Note: the PDK is modified. The flow below ran on ASAP7 with modified .lib files, in which the cells' delays, pin capacitances and power were randomly rescaled. The results are therefore not those of the original ASAP7. The other PDK files (.lef, .gds, wire RC) are unchanged.

[src/rtl/spi_daisy_loader_pkg.sv]
// Shared definitions for the SPI daisy-chain frame loader: FSM state encodings,
// default word width and the index-width helper.
package spi_daisy_loader_pkg;

  localparam int DEFAULT_DATA_W = 8;

  localparam logic [2:0] ST_IDLE = 3'd0;
  localparam logic [2:0] ST_FILL = 3'd1;
  localparam logic [2:0] ST_SEND = 3'd2;
  localparam logic [2:0] ST_WAIT = 3'd3;
  localparam logic [2:0] ST_DONE = 3'd4;

  typedef enum logic [2:0] {
    IDLE = ST_IDLE,
    FILL = ST_FILL,
    SEND = ST_SEND,
    WAIT = ST_WAIT,
    DONE = ST_DONE
  } state_t;

  // Slot index width; a single-slave chain still needs a 1-bit index.
  function automatic int idx_width(input int n);
    return (n > 1) ? $clog2(n) : 1;
  endfunction

endpackage

[src/rtl/spi_daisy_loader_word_buffer.sv]
// NUM_SLAVES x DATA_W register file: synchronous write and clear, every word
// exposed combinationally on a flat bus.
module spi_daisy_loader_word_buffer
  import spi_daisy_loader_pkg::*;
#(
  parameter int DEPTH  = 2,
  parameter int DATA_W = DEFAULT_DATA_W,
  parameter int IDX_W  = idx_width(DEPTH)
) (
  input  logic                    clk,
  input  logic                    srst,
  input  logic                    wr_en,
  input  logic [IDX_W-1:0]        wr_idx,
  input  logic [DATA_W-1:0]       wr_data,
  output logic [DEPTH*DATA_W-1:0] words
);

  logic [DATA_W-1:0] mem_reg [DEPTH];

  always_ff @(posedge clk) begin
    if (srst) begin
      for (int i = 0; i < DEPTH; i++) begin
        mem_reg[i] <= '0;
      end
    end else if (wr_en) begin
      mem_reg[wr_idx] <= wr_data;
    end
  end

  for (genvar gi = 0; gi < DEPTH; gi++) begin : g_word
    assign words[gi*DATA_W +: DATA_W] = mem_reg[gi];
  end

endmodule

[src/rtl/spi_daisy_loader.sv]
// Daisy-chain frame sequencer feeding an SPI master: collects one word per slave,
// sends them last slave first and captures the returned words.
// Optional DAISY_CHAIN_CHECK_EN: compare returned words with the previous frame.
module spi_daisy_loader
  import spi_daisy_loader_pkg::*;
#(
  parameter int NUM_SLAVES = 2,
  parameter int DATA_W     = DEFAULT_DATA_W,
  parameter int IDX_W      = idx_width(NUM_SLAVES)
) (
  input  logic              CLK,
  input  logic              reset,
  input  logic              in_valid,
  input  logic [DATA_W-1:0] in_data,
  output logic              in_ready,
  output logic              m_start,
  output logic [DATA_W-1:0] m_tx_data,
  input  logic              m_busy,
  input  logic              m_done,
  input  logic [DATA_W-1:0] m_rx_data,
  output logic              frame_done,
  input  logic [IDX_W-1:0]  rx_rd_idx,
  output logic [DATA_W-1:0] rx_rd_data,
  output logic              err
);

  localparam logic [IDX_W-1:0] LAST_IDX = IDX_W'(NUM_SLAVES - 1);

  state_t state_reg, state_next;
  logic [IDX_W-1:0] wr_idx_reg, wr_idx_next;
  logic [IDX_W-1:0] tx_idx_reg, tx_idx_next;
  logic accept;
  logic rx_wr_en;
  logic [IDX_W-1:0] rx_slot;
  logic [NUM_SLAVES*DATA_W-1:0] tx_words, rx_words;
  logic [DATA_W-1:0] tx_word [NUM_SLAVES];
  logic [DATA_W-1:0] rx_word [NUM_SLAVES];

  assign accept  = in_valid && in_ready;
  assign rx_slot = LAST_IDX - tx_idx_reg;

  spi_daisy_loader_word_buffer #(
    .DEPTH (NUM_SLAVES),
    .DATA_W(DATA_W),
    .IDX_W (IDX_W)
  ) u_tx_buf (
    .clk    (CLK),
    .srst   (reset),
    .wr_en  (accept),
    .wr_idx (wr_idx_reg),
    .wr_data(in_data),
    .words  (tx_words)
  );

  spi_daisy_loader_word_buffer #(
    .DEPTH (NUM_SLAVES),
    .DATA_W(DATA_W),
    .IDX_W (IDX_W)
  ) u_rx_buf (
    .clk    (CLK),
    .srst   (reset),
    .wr_en  (rx_wr_en),
    .wr_idx (rx_slot),
    .wr_data(m_rx_data),
    .words  (rx_words)
  );

  for (genvar gi = 0; gi < NUM_SLAVES; gi++) begin : g_unpack
    assign tx_word[gi] = tx_words[gi*DATA_W +: DATA_W];
    assign rx_word[gi] = rx_words[gi*DATA_W +: DATA_W];
  end

  always_ff @(posedge CLK) begin
    if (reset) begin
      state_reg  <= IDLE;
      wr_idx_reg <= '0;
      tx_idx_reg <= '0;
    end else begin
      state_reg  <= state_next;
      wr_idx_reg <= wr_idx_next;
      tx_idx_reg <= tx_idx_next;
    end
  end

  // Strobes are decoded from state and masked by reset so nothing leaks out
  // in the cycle a reset arrives mid-frame.
  always_comb begin
    state_next  = state_reg;
    wr_idx_next = wr_idx_reg;
    tx_idx_next = tx_idx_reg;
    in_ready    = 1'b0;
    m_start     = 1'b0;
    frame_done  = 1'b0;
    rx_wr_en    = 1'b0;
    case (state_reg)
      IDLE: state_next = FILL;
      FILL: begin
        in_ready = !reset;
        if (in_valid && !reset) begin
          if (wr_idx_reg == LAST_IDX) begin
            wr_idx_next = '0;
            tx_idx_next = LAST_IDX;
            state_next  = SEND;
          end else begin
            wr_idx_next = wr_idx_reg + IDX_W'(1);
          end
        end
      end
      SEND: begin
        if (!m_busy) begin
          m_start    = !reset;
          state_next = WAIT;
        end
      end
      WAIT: begin
        if (m_done) begin
          rx_wr_en = 1'b1;
          if (tx_idx_reg == '0) begin
            state_next = DONE;
          end else begin
            tx_idx_next = tx_idx_reg - IDX_W'(1);
            state_next  = SEND;
          end
        end
      end
      DONE: begin
        frame_done = !reset;
        state_next = FILL;
      end
      default: state_next = IDLE;
    endcase
  end

  // tx_idx does not move between m_start and m_done, so the word stays put.
  always_comb begin
    m_tx_data = '0;
    if (!reset && (state_reg == SEND || state_reg == WAIT)) begin
      m_tx_data = tx_word[tx_idx_reg];
    end
  end

  always_comb begin
    rx_rd_data = '0;
    if (int'(rx_rd_idx) < NUM_SLAVES) begin
      rx_rd_data = rx_word[rx_rd_idx];
    end
  end

`ifdef DAISY_CHAIN_CHECK_EN
  logic [NUM_SLAVES*DATA_W-1:0] prev_words;
  logic [NUM_SLAVES-1:0] word_bad;
  logic checked_reg;
  logic err_reg;

  // Each accept overwrites one tx slot; the old word is copied out first, so by
  // DONE this buffer holds the complete previous frame.
  spi_daisy_loader_word_buffer #(
    .DEPTH (NUM_SLAVES),
    .DATA_W(DATA_W),
    .IDX_W (IDX_W)
  ) u_prev_tx_buf (
    .clk    (CLK),
    .srst   (reset),
    .wr_en  (accept),
    .wr_idx (wr_idx_reg),
    .wr_data(tx_word[wr_idx_reg]),
    .words  (prev_words)
  );

  for (genvar gi = 0; gi < NUM_SLAVES; gi++) begin : g_cmp
    assign word_bad[gi] = rx_word[gi] != prev_words[(NUM_SLAVES-1-gi)*DATA_W +: DATA_W];
  end

  always_ff @(posedge CLK) begin
    if (reset) begin
      checked_reg <= 1'b0;
      err_reg     <= 1'b0;
    end else if (state_reg == DONE) begin
      checked_reg <= 1'b1;
      if (checked_reg && |word_bad) begin
        err_reg <= 1'b1;
      end
    end
  end

  assign err = err_reg;
`else
  assign err = 1'b0;
`endif

endmodule

[config.mk]
export PLATFORM = asap7
export DESIGN_NAME = spi_daisy_loader
export DESIGN_NICKNAME = d
export VERILOG_FILES = /design/src/rtl/spi_daisy_loader_pkg.sv /design/src/rtl/spi_daisy_loader_word_buffer.sv /design/src/rtl/spi_daisy_loader.sv
export SDC_FILE = /design/constraint.sdc
export NUM_CORES = 1
export LEC_CHECK = 0
export BUFFER_PORTS_ARGS = -buffer_cell BUFx2_ASAP7_75t_R
export CORE_MARGIN = 1.2
export CORE_UTILIZATION = 47
export CORNER = TC
export DETAILED_ROUTE_END_ITERATION = 7
export GPL_TIMING_DRIVEN = 0
export HOLD_SLACK_MARGIN = 6.0
export PLACE_DENSITY = 0.71
export REMOVE_ABC_BUFFERS = 1
export SETUP_SLACK_MARGIN = 30.0
export SKIP_LAST_GASP = 1
export SYNTH_ARGS = -nofsm -noshare
export SYNTH_HDL_FRONTEND = slang
export SYNTH_SLANG_ARGS = --single-unit
export TC_NLDM_LIB_FILES = /design/modified/asap7sc7p5t_AO_RVT_TT_nldm_211120.lib /design/modified/asap7sc7p5t_INVBUF_RVT_TT_nldm_220122.lib /design/modified/asap7sc7p5t_OA_RVT_TT_nldm_211120.lib /design/modified/asap7sc7p5t_SIMPLE_RVT_TT_nldm_211120.lib /design/modified/asap7sc7p5t_SEQ_RVT_TT_nldm_220123.lib
[constraint.sdc]
# times in ps, capacitances in fF
create_clock -name CLK -period 260 [get_ports CLK]
set_input_delay 0 -clock CLK [delete_from_list [all_inputs] [get_ports CLK]]
set_output_delay 0 -clock CLK [all_outputs]
set_load 2 [all_outputs]
[asap7_excerpts/config.mk]
# Excerpt of asap7/config.mk
# A value set with ?= is a default, which the design's own settings replace.
export DONT_USE_CELLS          = *x1p*_ASAP7* *xp*_ASAP7*
export DONT_USE_CELLS          += SDF* ICG*
export MIN_ROUTING_LAYER       ?= M2
export MIN_CLK_ROUTING_LAYER   ?= M4
export MAX_ROUTING_LAYER       ?= M7
[asap7_excerpts/tech.lef]
# Excerpt of asap7/lef/asap7_tech_1x_201209.lef
LAYER M1
  TYPE ROUTING ;
  DIRECTION VERTICAL ;
  PITCH 0.036 ;
  WIDTH 0.018 ;
END M1
LAYER M2
  TYPE ROUTING ;
  DIRECTION HORIZONTAL ;
  WIDTH 0.018 ;
  PITCH 0.045 0.036 ;
END M2
LAYER M3
  TYPE ROUTING ;
  DIRECTION VERTICAL ;
  PITCH 0.036 ;
  WIDTH 0.018 ;
END M3
LAYER M4
  TYPE ROUTING ;
  DIRECTION HORIZONTAL ;
  PITCH 0.048 ;
  WIDTH 0.024 ;
END M4
LAYER M5
  TYPE ROUTING ;
  DIRECTION VERTICAL ;
  PITCH 0.048 ;
  WIDTH 0.024 ;
END M5
LAYER M6
  TYPE ROUTING ;
  DIRECTION HORIZONTAL ;
  PITCH 0.064 ;
  WIDTH 0.032 ;
END M6
LAYER M7
  TYPE ROUTING ;
  DIRECTION VERTICAL ;
  PITCH 0.064 ;
  WIDTH 0.032 ;
  TYPE ROUTING ;
  DIRECTION VERTICAL ;
END M7
# Excerpt of asap7/lef/asap7sc7p5t_28_R_1x_220121a.lef
SITE asap7sc7p5t
  CLASS CORE ;
  SIZE 0.054 BY 0.270 ;
END asap7sc7p5t
[asap7_excerpts/setRC.tcl]
# Excerpt of asap7/setRC.tcl
# kohm/um and fF/um, for estimates until the routed wires are extracted.
set_layer_rc -layer M2 -resistance 4.62311E-02 -capacitance 1.84542E-01
set_layer_rc -layer M3 -resistance 3.63251E-02 -capacitance 1.53955E-01
set_layer_rc -layer M4 -resistance 2.03083E-02 -capacitance 1.89434E-01
set_layer_rc -layer M5 -resistance 1.93005E-02 -capacitance 1.71593E-01
set_layer_rc -layer M6 -resistance 1.18619E-02 -capacitance 1.76146E-01
set_layer_rc -layer M7 -resistance 1.25311E-02 -capacitance 1.47030E-01
set_wire_rc -signal -resistance 3.23151E-02 -capacitance 1.73323E-01
set_wire_rc -clock -resistance 5.13971E-02 -capacitance 1.44549E-01
[asap7_excerpts/modified/cells.lib]
/* Modified .lib (not the original ASAP7 values) */
/* Excerpt of the modified library that the flow read. It holds, for a selection of cell families,
   the type with the most total area after synthesis (run 1). Some cells of the worst setup path
   after synthesis (run 1) are included. Delay tables are given for some arcs of that path, cut to
   the rows and columns near its slews and loads. Where several tables fit an arc's edges, the
   slowest sets its delay; tables that set no delay on this path are left out. Further tables are
   examples, with their first few index points only. Units and nominal conditions, the same in each
   file, are given once. Other cells, attributes and tables are omitted. */
/* /design/modified/asap7sc7p5t_AO_RVT_TT_nldm_211120.lib (modified) */
library (asap7sc7p5t_AO_RVT_TT_nldm_211120) {
  delay_model : table_lookup;
  capacitive_load_unit (1,ff);
  leakage_power_unit : "1pW";
  time_unit : "1ps";
  voltage_unit : "1V";
  input_threshold_pct_fall : 50;
  input_threshold_pct_rise : 50;
  nom_voltage : 0.7;
  output_threshold_pct_fall : 50;
  output_threshold_pct_rise : 50;
  slew_lower_threshold_pct_fall : 10;
  slew_lower_threshold_pct_rise : 10;
  slew_upper_threshold_pct_fall : 90;
  slew_upper_threshold_pct_rise : 90;
  lu_table_template (delay_template_7x7_x1) {
    variable_1 : input_net_transition;
    variable_2 : total_output_net_capacitance;
  }
  power_lut_template (power_template_7x7_x1) {
    variable_1 : input_transition_time;
    variable_2 : total_output_net_capacitance;
  }
  cell (AO21x1_ASAP7_75t_R) {
    area : 0.08748;
    leakage_power () {
      value : 90.9998;
    }
    pin (Y) {
      direction : output;
      function : "(A1 * A2) + (B)";
      timing () {
        related_pin : "A1";
        timing_sense : positive_unate;
        timing_type : combinational;
        cell_rise (delay_template_7x7_x1) {
          index_1 ("5, 10");
          index_2 ("0.72, 1.44");
          values ( \
            "12.4531, 14.8973", \
            "13.2806, 15.7236" \
          );
        }
      }
      internal_power () {
        related_pin : "B";
        when : "(!A1 * !A2)";
        rise_power (power_template_7x7_x1) {
          index_1 ("5, 10");
          index_2 ("0.72, 1.44, 2.88");
          values ( \
            "0.105115, 0.109331, 0.112783", \
            "0.100788, 0.104766, 0.108345" \
          );
        }
      }
    }
    pin (A1) {
      direction : input;
      capacitance : 0.544905;
    }
    pin (A2) {
      direction : input;
      capacitance : 0.55862;
    }
    pin (B) {
      direction : input;
      capacitance : 0.559322;
    }
  }
}
/* /design/modified/asap7sc7p5t_INVBUF_RVT_TT_nldm_220122.lib (modified) */
library (asap7sc7p5t_INVBUF_RVT_TT_nldm_211120) {
  lu_table_template (delay_template_7x7_x1) {
    variable_1 : input_net_transition;
    variable_2 : total_output_net_capacitance;
  }
  cell (BUFx2_ASAP7_75t_R) {
    area : 0.0729;
    leakage_power () {
      value : 109.141;
    }
    pin (Y) {
      direction : output;
      function : "A";
    }
    pin (A) {
      direction : input;
      capacitance : 0.747991;
    }
  }
  cell (BUFx3_ASAP7_75t_R) {
    area : 0.08748;
    pin (Y) {
      direction : output;
      function : "A";
      timing () {
        related_pin : "A";
        timing_sense : positive_unate;
        timing_type : combinational;
        cell_fall (delay_template_7x7_x1) {
          index_1 ("10, 20");
          index_2 ("2.88, 5.76, 11.52, 23.04");
          values ( \
            "15.0135, 17.7562, 22.6272, 31.8963", \
            "17.6926, 20.4201, 25.1676, 34.4281" \
          );
        }
      }
    }
    pin (A) {
      direction : input;
      capacitance : 0.881426;
    }
  }
  cell (BUFx6f_ASAP7_75t_R) {
    area : 0.1458;
    pin (Y) {
      direction : output;
      function : "A";
      timing () {
        related_pin : "A";
        timing_sense : positive_unate;
        timing_type : combinational;
        cell_fall (delay_template_7x7_x1) {
          index_1 ("10, 20");
          index_2 ("2.88, 5.76, 11.52");
          values ( \
            "12.9106, 14.5534, 17.3036", \
            "15.5201, 17.1396, 19.8901" \
          );
        }
      }
    }
    pin (A) {
      direction : input;
      capacitance : 1.68402;
    }
  }
  cell (INVx1_ASAP7_75t_R) {
    area : 0.04374;
    leakage_power () {
      value : 25.5794;
    }
    pin (Y) {
      direction : output;
      function : "!A";
      timing () {
        related_pin : "A";
        timing_sense : negative_unate;
        timing_type : combinational;
        cell_rise (delay_template_7x7_x1) {
          index_1 ("5, 10");
          index_2 ("0.72, 1.44, 2.88");
          values ( \
            "7.59787, 10.8254, 17.1331", \
            "9.5693, 12.7775, 19.0442" \
          );
        }
      }
    }
    pin (A) {
      direction : input;
      capacitance : 0.607529;
    }
  }
}
/* /design/modified/asap7sc7p5t_OA_RVT_TT_nldm_211120.lib (modified) */
library (asap7sc7p5t_OA_RVT_TT_nldm_211120) {
  lu_table_template (delay_template_7x7_x1) {
    variable_1 : input_net_transition;
    variable_2 : total_output_net_capacitance;
  }
  cell (OA21x2_ASAP7_75t_R) {
    area : 0.10206;
    leakage_power () {
      value : 99.5803;
    }
    pin (Y) {
      direction : output;
      function : "(A1 * B) + (A2 * B)";
      timing () {
        related_pin : "B";
        timing_sense : positive_unate;
        timing_type : combinational;
        when : "(A1 * !A2)";
        cell_rise (delay_template_7x7_x1) {
          index_1 ("10, 20, 40");
          index_2 ("1.44, 2.88, 5.76");
          values ( \
            "16.29, 18.8999, 23.4389", \
            "17.915, 20.5208, 25.0516", \
            "20.7996, 23.437, 28.0075" \
          );
        }
      }
    }
    pin (A1) {
      direction : input;
      capacitance : 0.521403;
    }
    pin (A2) {
      direction : input;
      capacitance : 0.549798;
    }
    pin (B) {
      direction : input;
      capacitance : 0.538295;
    }
  }
  cell (OAI21x1_ASAP7_75t_R) {
    area : 0.11664;
    pin (Y) {
      direction : output;
      function : "(!A1 * !A2) + (!B)";
      timing () {
        related_pin : "B";
        timing_sense : negative_unate;
        timing_type : combinational;
        when : "(!A1 * A2)";
        cell_rise (delay_template_7x7_x1) {
          index_1 ("5, 10");
          index_2 ("0.72, 1.44");
          values ( \
            "4.17742, 5.24096", \
            "5.3978, 6.55001" \
          );
        }
      }
    }
    pin (A1) {
      direction : input;
      capacitance : 1.04566;
    }
    pin (A2) {
      direction : input;
      capacitance : 0.895347;
    }
    pin (B) {
      direction : input;
      capacitance : 1.17565;
    }
  }
}
/* /design/modified/asap7sc7p5t_SIMPLE_RVT_TT_nldm_211120.lib (modified) */
library (asap7sc7p5t_SIMPLE_RVT_TT_nldm_211120) {
  lu_table_template (delay_template_7x7_x1) {
    variable_1 : input_net_transition;
    variable_2 : total_output_net_capacitance;
  }
  power_lut_template (power_template_7x7_x1) {
    variable_1 : input_transition_time;
    variable_2 : total_output_net_capacitance;
  }
  cell (AND3x1_ASAP7_75t_R) {
    area : 0.08748;
    leakage_power () {
      value : 56.4256;
    }
    pin (Y) {
      direction : output;
      function : "(A * B * C)";
      timing () {
        related_pin : "A";
        timing_sense : positive_unate;
        timing_type : combinational;
        cell_rise (delay_template_7x7_x1) {
          index_1 ("5, 10, 20");
          index_2 ("0.72, 1.44, 2.88");
          values ( \
            "23.8745, 27.9973, 35.0481", \
            "25.2869, 29.4613, 36.4311", \
            "28.411, 32.4653, 39.5038" \
          );
        }
      }
      internal_power () {
        related_pin : "C";
        rise_power (power_template_7x7_x1) {
          index_1 ("5, 10");
          index_2 ("0.72, 1.44");
          values ( \
            "0.0817273, 0.0852924", \
            "0.0790398, 0.0824415" \
          );
        }
      }
    }
    pin (A) {
      direction : input;
      capacitance : 0.660526;
    }
    pin (B) {
      direction : input;
      capacitance : 0.619377;
    }
    pin (C) {
      direction : input;
      capacitance : 0.618565;
    }
  }
  cell (NAND2x1_ASAP7_75t_R) {
    area : 0.08748;
    leakage_power () {
      value : 73.9008;
    }
    pin (Y) {
      direction : output;
      function : "(!A) + (!B)";
      timing () {
        related_pin : "A";
        timing_sense : negative_unate;
        timing_type : combinational;
        cell_rise (delay_template_7x7_x1) {
          index_1 ("5, 10, 20");
          index_2 ("0.72, 1.44");
          values ( \
            "9.33939, 12.0072", \
            "10.8833, 13.6386", \
            "14.1756, 16.879" \
          );
        }
      }
    }
    pin (A) {
      direction : input;
      capacitance : 1.0892;
    }
    pin (B) {
      direction : input;
      capacitance : 1.08936;
    }
  }
  cell (NOR2x1_ASAP7_75t_R) {
    area : 0.08748;
    leakage_power () {
      value : 59.9058;
    }
    pin (Y) {
      direction : output;
      function : "(!A * !B)";
      timing () {
        related_pin : "A";
        timing_sense : negative_unate;
        timing_type : combinational;
        cell_rise (delay_template_7x7_x1) {
          index_1 ("5, 10");
          index_2 ("0.72, 1.44, 2.88");
          values ( \
            "12.6298, 16.4477, 23.9691", \
            "14.6759, 18.524, 26.0845" \
          );
        }
      }
    }
    pin (A) {
      direction : input;
      capacitance : 0.961306;
    }
    pin (B) {
      direction : input;
      capacitance : 0.976493;
    }
  }
  cell (OR3x1_ASAP7_75t_R) {
    area : 0.08748;
    pin (Y) {
      direction : output;
      function : "(A) + (B) + (C)";
      timing () {
        related_pin : "A";
        timing_sense : positive_unate;
        timing_type : combinational;
        cell_fall (delay_template_7x7_x1) {
          index_1 ("40, 80, 160");
          index_2 ("0.72, 1.44");
          values ( \
            "44.6127, 49.2712", \
            "54.9863, 59.7555", \
            "69.9117, 74.9953" \
          );
        }
      }
    }
    pin (A) {
      direction : input;
      capacitance : 0.621084;
    }
    pin (B) {
      direction : input;
      capacitance : 0.580715;
    }
    pin (C) {
      direction : input;
      capacitance : 0.581015;
    }
  }
  cell (OR4x1_ASAP7_75t_R) {
    area : 0.10206;
    leakage_power () {
      value : 49.7431;
    }
    pin (Y) {
      direction : output;
      function : "(A) + (B) + (C) + (D)";
      timing () {
        related_pin : "D";
        timing_sense : positive_unate;
        timing_type : combinational;
        cell_fall (delay_template_7x7_x1) {
          index_1 ("5, 10, 20");
          index_2 ("0.72, 1.44, 2.88");
          values ( \
            "46.576, 51.7459, 60.1265", \
            "47.8594, 53.0134, 61.3927", \
            "50.2272, 55.4077, 63.7861" \
          );
        }
      }
    }
    pin (A) {
      direction : input;
      capacitance : 0.625984;
    }
    pin (B) {
      direction : input;
      capacitance : 0.579448;
    }
    pin (C) {
      direction : input;
      capacitance : 0.575166;
    }
    pin (D) {
      direction : input;
      capacitance : 0.595594;
    }
  }
  cell (TIELOx1_ASAP7_75t_R) {
    area : 0.04374;
    leakage_power () {
      value : 0.894019;
    }
    pin (L) {
      direction : output;
      function : "0";
    }
  }
}
/* /design/modified/asap7sc7p5t_SEQ_RVT_TT_nldm_220123.lib (modified) */
library (asap7sc7p5t_SEQ_RVT_TT_nldm_220123) {
  lu_table_template (delay_template_7x7) {
    variable_1 : input_net_transition;
    variable_2 : total_output_net_capacitance;
  }
  power_lut_template (passive_power_template_7x1) {
    variable_1 : input_transition_time;
  }
  cell (DFFHQNx1_ASAP7_75t_R) {
    area : 0.2916;
    leakage_power () {
      value : 202.169;
    }
    pin (QN) {
      direction : output;
      function : "IQN";
      timing () {
        related_pin : "CLK";
        timing_sense : non_unate;
        timing_type : rising_edge;
        cell_fall (delay_template_7x7) {
          index_1 ("5, 10, 20");
          index_2 ("2.88, 5.76, 11.52");
          values ( \
            "45.977, 55.6695, 71.7622", \
            "47.3328, 57.0256, 73.1143", \
            "49.8844, 59.5796, 75.6739" \
          );
        }
      }
    }
    pin (CLK) {
      direction : input;
      capacitance : 0.550694;
      internal_power () {
        when : "(!D * !QN)";
        fall_power (passive_power_template_7x1) {
          index_1 ("5, 10");
          values ( \
            "0.550884, 0.547589" \
          );
        }
      }
    }
    pin (D) {
      direction : input;
      capacitance : 0.648234;
    }
    ff (IQN,IQNN) {
      clocked_on : "CLK";
      next_state : "!D";
    }
  }
}
# results with the modified .lib
After elaboration in Yosys (flattened, before gate mapping)
Memories as Yosys holds them, arrays and structs flattened.
Index checks and enable logic that the tools add are counted.
{ "totals": {"regBits": 5, "latchBits": 0, "ramBits": 32, "romBits": 0, "in_bits": 22, "wordCells": 72, "mem_count": 2} }
{ "mem_list": {"columns": ["name", "depth", "word_bits", "rd", "rd_clocked_by_memory_dff", "wr", "line", "text"], "rows": [
  ["u_rx_buf.mem_reg", 2, 8, 2, 0, 2, "spi_daisy_loader_word_buffer.sv:18", "logic [DATA_W-1:0] mem_reg [DEPTH];"],
  ["u_tx_buf.mem_reg", 2, 8, 2, 0, 2, "spi_daisy_loader_word_buffer.sv:18", null]
]} }
{ "op_classes": {"add_sub_neg": 3, "n_mul": 0, "n_div": 0, "magnitude_cmp": 2, "eq_ne": 8, "n_shift": 0, "mux": 39, "bitwise_logic": 2, "n_reduce_logical": 13} }
{ "op_table": {"columns": ["op", "count"], "rows": [
  ["2-to-1 mux 8 bit", 9],
  ["2-to-1 mux 1 bit", 23],
  ["OR reduction 8 bit", 2],
  ["2-to-1 mux 3 bit", 5],
  ["case mux 3 bit (4 select lines)", 1],
  ["inequality test 2 bit (second input constant)", 4],
  ["AND reduction 4 bit", 2],
  ["== test 3 x 2 -> 1 bit (second input constant)", 2],
  [">= comparator 2 bit (second input constant)", 2],
  ["NOT 1 -> 2 bit", 2],
  ["== test 3 x 1 -> 1 bit (second input constant)", 1],
  ["== test 3 bit (second input constant)", 1],
  ["logical AND 1 bit", 3],
  ["zero test 3 bit", 1],
  ["case mux 1 bit (2 select lines)", 1],
  ["AND reduction 2 bit", 1],
  ["nonzero test 2 bit", 1],
  ["OR reduction 2 bit", 1],
  ["adder 1 bit (second input constant)", 1],
  ["zero test 1 bit", 1],
  ["logical OR 1 bit", 1],
  ["subtractor 1 bit (first input constant)", 1],
  ["subtractor 1 bit (second input constant)", 1]
]} }

Logic depth before layout (Yosys ltp)
Gate-level depths: netlist (run 1).
{ "logic_depth": {"depth_word": 8, "ltp_mapped": 7} }

Hierarchy
A second synthesis (run 1) with hierarchy kept.
{ "unflattened": {"hier_cells": 256, "area_unflattened_um2": 29.554} }
{ "modules_own_cells": {"columns": ["mod", "instances", "cells_each", "area_per_inst_um2"], "rows": [
  ["spi_daisy_loader_word_buffer", 2, 87, 10.673],
  ["spi_daisy_loader", 1, 82, 8.209]
]} }

Worst setup path after synthesis (run 1)
Ideal clock, no wire load.
{ "synth_path": {"path_type": "register to register", "from": "register state_reg[1]", "to": "memory u_rx_buf.mem_reg[0][5] in the netlist's numbering", "arrival_time_ps": 211.2, "required_ps": 249.4, "slack_ps": 38.2, "path_stages_with_launch": 7, "path_buffers": 2, "period_less_slack_ps": 221.8, "path_cell_list": "DFFHQNx1 -> OR3x1 -> OR4x1 -> BUFx3 -> BUFx6f -> OAI21x1 -> OA21x2"} }
{ "synth_lines": {"columns": ["item", "line", "text"], "rows": [
  ["start, declared", "spi_daisy_loader.sv:29", "state_t state_reg, state_next;"],
  ["start signal, assigned", "spi_daisy_loader.sv:79", "state_reg <= state_next;"],
  ["end, declared", "spi_daisy_loader_word_buffer.sv:18", null]
]} }

Cells and area after synthesis (run 1), for the excerpt's cell types
{ "synth_cell_usage": {"columns": ["cell_type", "count", "area_um2"], "rows": [
  ["DFFHQNx1", 37, 10.789],
  ["AO21x1", 30, 2.624],
  ["AND3x1", 19, 1.662],
  ["OA21x2", 16, 1.633],
  ["NAND2x1", 18, 1.575],
  ["NOR2x1", 16, 1.400],
  ["BUFx2", 17, 1.239],
  ["INVx1", 23, 1.006],
  ["OAI21x1", 8, 0.933],
  ["BUFx6f", 3, 0.437],
  ["OR4x1", 2, 0.204],
  ["BUFx3", 2, 0.175],
  ["OR3x1", 1, 0.087],
  ["TIELOx1", 1, 0.044],
  ["other types (11)", 30, 4.199],
  ["all cells", 223, 28.008]
]} }

Worst setup path after synthesis (run 1), arc by arc
Ideal clock, no wire load.
{ "synth_path_start": {"path_type": "register to register", "launch_clock_arrival_ps": 0.0} }
{ "synth_arcs": {"columns": ["cell_type", "arc", "edges", "in_slew_ps", "fanout", "load_cap_fF", "arc_delay_ps"], "rows": [
  ["DFFHQNx1", "CLK to QN", "rise to fall", 0.0, 8, 6.46, 56.3],
  ["OR3x1", "A to Y", "fall to fall", 44.8, 1, 0.60, 45.1],
  ["OR4x1", "D to Y", "fall to fall", 15.2, 1, 0.88, 50.3],
  ["BUFx3", "A to Y", "fall to fall", 19.5, 7, 8.74, 22.7],
  ["BUFx6f", "A to Y", "fall to fall", 17.5, 10, 6.75, 17.0],
  ["OAI21x1", "B to Y", "fall to rise", 9.1, 1, 0.54, 4.9],
  ["OA21x2", "B to Y", "rise to rise", 11.1, 1, 0.65, 15.0]
]} }
{ "synth_path_end": {"arrival_time_ps": 211.2, "required_ps": 249.4, "slack_ps": 38.2} }

# results with the modified .lib
==> impl_results.md, run 1 <==
- Clk pin slew, worst setup/hold paths: 30 ps
- Worst Path Max Fanout: 16
- DRT iter0 DRCs: 36
- Synth Instances: around 220
- CP max stage delay: approximately 61 ps
- Drt pass-1 iters: 4
- Setup violations, final: 0
- Die Ht: 10.12 µm
- Library cells used by synthesis: 25
- Synth Register Bits: 37
- Placer Congestion: 0.5302
- Total power: approximately 0.31 mW
- Crit path buf inv count: 1
- Crit path max-delay family: simple AND/OR/NAND/NOR gates
- Critical Path RT: 292 ps
- Share of layout cells above drive strength 1: 48.04%
- Core area: about 58 µm²
- Vias: roughly 2100
- Setup_tns: 0 ps
- Worst-Margin Slew: 170.3 ps
- Final period utilization: between 80% and 90%
- # IOs: 42
- Starting Density: between 40 and 50%
- Die ar.: just over 100 µm²
- Syn Area/Cell: roughly 0.13 µm²
- DRC violations left: 0
- Hold crit path type: input port to flip-flop
- Most frequent cells in the layout: 97 x BUFx2, 34 x DFFHQNx1, 30 x AO21x1, 21 x INVx1
- Dpl cells: 297
- Synth Flop Type: DFFHQNx1
- Async SR Flop Fraction: 0%
- DR vias/cell: roughly 6
- Wirelength per Cell: roughly 1.4 µm
- Worst Setup Path Type: flip-flop to flip-flop
- Synth warn: 1
- Seq/Total Area, Yosys: around 39%
- Detailed Place HPWL: about 330 µm
- RSZ-0062 raised after global routing: false
- CP max-delay cell: OR4x2
- Clock Path Buffers: 2
- Layout net count: between 300 and 400
- Min Tclk post-route: roughly 220 ps
- Pin count of the biggest net entering global routing: 38
- Die Wd: ~10 µm
- H-tree depth: 2
- Final hold violation count: 0
- Clock sink total: 37
- FMAX: roughly 4500 MHz
- Skew final: 3.965 ps
- Port bufs: 40
- CP Capture Type: flip-flop
- Total wire length: ~510 µm
- Area Growth Syn to Fin: 28.63%
- CTS buffer count: 5
- Layout Cells excl Fill: 362
- Routed Antenna Nets: 0
- Peak supply drop: about 2.3 mV
- Max-Slew Margin vs Limit: 46.77%
- Commonest non-fill, non-tap cell in the layout: BUFx2
- Place WS: -33.73 ps
- N_diodes: 0
- Critical path arrival: approximately 250 ps
- CTS tree: built
- Status: finished, final reports clean
- Max Slew Vio Count: 0
- Latest clock arrival within the worst-skew pair: between 40 and 50 ps
- First-pass GRT wire length: between 800 and 900 µm
- Worst setup SP type: flip-flop
- GRT Overall Usage: 6.538%
- Crit-path cells: OR3x1, OR4x2, BUFx6f, OAI21x1, OA21x2
- Grt ovf: 0
- Pwr dens: ~8500 mW/mm²
- PnR worst setup slack: 37.93 ps
- Leak Pwr: 25.61 nW
- Cell row count: 28
- Vias in the first global route: approximately 2100
- Max-cap violations: 0
- Root buffer cell: BUFx2
- Mapped cell area: approximately 28 µm²
tightest hold or removal path, cell delays in order:
cell	delay (ps)
BUFx2	11
AND4x1	32
AOI211x1	7
BUFx2	13
kinds of logic (layout without fill, tap and decap cells):
family          Yosys count  in the layout  synth area share [%]
simple gates             74             74                 27.64
buf+inv                  46            129                 10.41
other cells               1              1                0.1562
flops                    37             37                 38.52
compound gates           65             65                 23.27
metal layers:
metal	track usage, %	share of wire (%)	wire, µm	vias up
M7	0	0	0	-
M6	0	0	0	0
M5	2.515	5.4	28	0
M4	1.976	7.2	37	33
M3	14.10	50	257	94
M2	12.98	37	190	1113
M1	-	-	-	903
cell usage after synthesis, types with 2 or more instances:
library cell / instances / area [µm²]
AND2x2: 3 / 0.2624
NOR2x1: 16 / 1.400
OR4x1: 2 / 0.2041
DFFHQNx1: 37 / 10.79
NOR3x1: 7 / 1.123
AND3x1: 19 / 1.662
NAND2x1: 18 / 1.575
BUFx2: 17 / 1.239
AND5x2: 2 / 0.5832
OAI21x1: 8 / 0.9331
OA21x2: 16 / 1.633
BUFx6f: 3 / 0.4374
AND4x1: 4 / 0.4082
OA211x2: 8 / 0.9331
INVx1: 23 / 1.006
AO21x1: 30 / 2.624
BUFx3: 2 / 0.1750
worst paths after layout:
path / from / end / slack [ps] / cells past startpoint
max: tx_idx_reg / u_rx_buf.mem_reg[0][5] / 38 / 5
min: m_busy / state_reg[0] / 7 / 4
max reg2reg: tx_idx_reg / u_rx_buf.mem_reg[0][5] / 38 / 5
min reg2reg: u_rx_buf.mem_reg[0][4] / u_rx_buf.mem_reg[0][4] / 47 / 2
metrics by stage:
stage | util (%) | hold WS [ps] | instance area [µm²]
final | 62.15 | 6.876 | 36.03
after global routing | 62.15 | 6.138 | 36.03
after CTS | 61.77 | 6.160 | 35.81
after detailed placement | 52.97 | 18.80 | 30.71
after global placement | 52.97 | 18.58 | 30.71
after floorplan | - | -4.323 | 26.16
cell type report:
cell class	instances	area, µm²
clock buffers	6	0.5103
repair buffers	97	7.261
fillers	311	21.94
inverters	24	1.108
well taps	56	1.633
tie cells	1	0.04374
clock inverters	2	0.1750
multi-input cells	139	14.46
flip-flops and latches	37	10.83
power breakdown:
group          switching [mW]  internal (mW)
combinational          0.0260         0.0195
sequential            0.00466          0.166
clock                  0.0678         0.0219
what timing repair did:
action / 4_1_cts / 5_1_grt
pin swaps: 2 / 0
hold endpoints to repair: 36 / 0
setup buffers: 3 / 2
resized for setup: 8 / 3
hold buffers: 52 / 0
setup endpoints to repair: 36 / 12
No activity file was read; power rests on OpenSTA's default activity.
==> inputs of run 2 (changes only) <==
BUFFER_PORTS_ARGS = default   (was -buffer_cell BUFx2_ASAP7_75t_R)
DONT_BUFFER_PORTS = 1   (was default)
PLACE_DENSITY = default   (was 0.71)
# results with the modified .lib
==> impl_results.md, run 2 (same netlist as run 1, synthesis figures left out) <==
- Status: finished, final reports clean
- Share of layout cells above drive strength 1: 53.49% (+5.4 points)
- DRC violations left: 0 (unchanged)
- Layout Cells excl Fill: 400 (+10%)
- H-tree depth: 2 (unchanged)
- Routed wl M4: 55 µm (+49%)
- Die Wd: 10.12 µm (unchanged)
- Final hold violation count: 0 (unchanged)
- Critical Path RT: 293 ps (about the same)
- Wirelength per Cell: 1.590 µm (+12%)
- CP Capture Type: flip-flop
- Root buffer cell: BUFx2
- M3 wire len: 330 µm (+28%)
- Area Growth Syn to Fin: 38.21%
- Clock Path Buffers: 2 (unchanged)
- Pin count of the biggest net entering global routing: 38 (unchanged)
- Worst Path Max Fanout: 16 (unchanged)
- Max-cap violations: 0 (unchanged)
- Total wire length: 636 µm (+24%)
- Detailed Place HPWL: 360.2 µm (+9.6%)
- CTS tree: built
- DRT iter0 DRCs: 51 (+42%)
- Grt ovf: 0 (unchanged)
- Min Tclk post-route: 227.3 ps (+5.221 ps)
- Dpl cells: 257 (-13%)
- Core area: 57.97 µm² (unchanged)
- Worst Setup Path Type: flip-flop to flip-flop
- Pwr dens: 7827 mW/mm² (-7.8%)
- Drt pass-1 iters: 4 (unchanged)
- Starting Density: 48.31% (unchanged)
- Peak supply drop: 2.335 mV (-0.13%)
- FMAX: 4400 MHz (-2.3%)
- # IOs: 42 (unchanged)
- Commonest non-fill, non-tap cell in the layout: BUFx2
- Hold crit path type: input port to flip-flop
- Most frequent cells in the layout: 134 x BUFx2, 35 x DFFHQNx1, 30 x AO21x1, 21 x INVx1
- Setup violations, final: 0 (unchanged)
- Port bufs: 0 (-100%)
- Critical path arrival: 260 ps (+6 ps)
- Leak Pwr: 29.21 nW (+14%)
- Skew final: 4.371 ps (+0.4068 ps)
- Vias: 2388 (+11%)
- Placer Congestion: 0.5248 (-1.0%)
- Worst-Margin Slew: 93.27 ps (-77.08 ps)
- Worst setup SP type: flip-flop
- Vias in the first global route: 2250 (+5.8%)
- Max Slew Vio Count: 0 (unchanged)
- CTS buffer count: 5 (unchanged)
- DR vias/cell: 5.970 (+0.85%)
- Total power: 0.3030 mW (-0.96%)
- Max-Slew Margin vs Limit: 70.85% (+24 points)
- Latest clock arrival within the worst-skew pair: 42 ps (about the same)
- Clk pin slew, worst setup/hold paths: 30 ps (about the same)
- RSZ-0062 raised after global routing: false
- Die Ht: 10.12 µm (unchanged)
- N_diodes: 0 (unchanged)
- Final period utilization: 87.42% (+2.0 points)
- Cell row count: 28 (unchanged)
- GRT Overall Usage: 7.457% (+0.92 points)
- Clock sink total: 37 (unchanged)
- M2 wire length: 222 µm (+17%)
- Routed Antenna Nets: 0 (unchanged)
- First-pass GRT wire length: 974 µm (+12%)
- Smallest hold slack: 7.002 ps (+0.1256 ps)
- Die ar.: 102.4 µm² (unchanged)
- Layout net count: 365 (+12%)
run 2: changes by cell type in the layout (fill, tap and decap cells not counted):
cell | before | now
BUFx2 | 97 | 134
INVx2 | 2 | 4
BUFx3 | 3 | 4
BUFx6f | 3 | 2
DFFHQNx1 | 34 | 35
DFFHQNx2 | 3 | 2
INVx3 | 1 | 0
INVx4 | 2 | 1
INVx5 | 0 | 1
run 2: path summary, 6_finish.rpt:
path                                from                     end  slack, ps  depth (start not counted)
setup / recovery            state_reg[2]  u_rx_buf.mem_reg[0][5]         33                          5
hold / removal                     reset  u_tx_buf.mem_reg[1][0]          7                          5
setup reg to reg            state_reg[2]  u_rx_buf.mem_reg[0][5]         33                          5
hold reg to reg   u_rx_buf.mem_reg[0][1]  u_rx_buf.mem_reg[0][1]         47                          2
run 2: power breakdown:
part	internal, mW	total, mW	switching [mW]
registers	0.166	0.171	0.00479
logic	0.0221	0.0467	0.0246
clock network	0.0166	0.0855	0.0688
run 2: repair_timing:
item	CTS	global route
pin swaps	2	0
endpoints found under the setup margin	36	22
setup buffers	3	3
cloned	0	0
gates resized for setup	6	3
hold endpoints to repair	37	23
hold buffers	102	27
run 2: layout make-up:
cell class,instances,area [µm²]
well taps,56,1.633
flip-flops and latches,37,10.82
repair buffers,135,10.05
clock buffers,5,0.3645
multi-input cells,139,14.46
tie cells,1,0.04374
inverters,24,1.094
clock inverters,3,0.2479
fillers,307,19.26
run 2: metal layers:
layer | vias up | part of all wire, % | GRT usage [%]
M7 | - | 0 | 0
M6 | 0 | 0 | 0
M5 | 0 | 4.4 | 2.179
M4 | 29 | 8.6 | 2.782
M3 | 121 | 52 | 16.33
M2 | 1259 | 35 | 14.64
M1 | 979 | - | -
run 2: through the flow:
| stage | utilization [%] | setup TNS, ps | instance area [µm²] | worst slack (ps) |
|---|---|---|---|---|
| 6_report | 66.78 | 0 | 38.71 | 32.71 |
| 5_1_grt | 66.78 | 0 | 38.71 | 30.05 |
| 3_5_place_dp | 47.94 | -153.1 | 27.79 | -19.61 |
| 3_3_place_gp | 47.94 | -119.9 | 27.79 | -15.40 |
| 2_1_floorplan | - | 0 | 26.16 | 1.771 |
| 4_1_cts | 62.85 | 0 | 36.44 | 28.01 |
run 2: worst max-delay path: stages, from the launching register on:
cell and delay (ps):
DFFHQNx1 70, INVx1 35, OR4x2 65, BUFx6f 22, OAI21x1 7, OA21x2 16
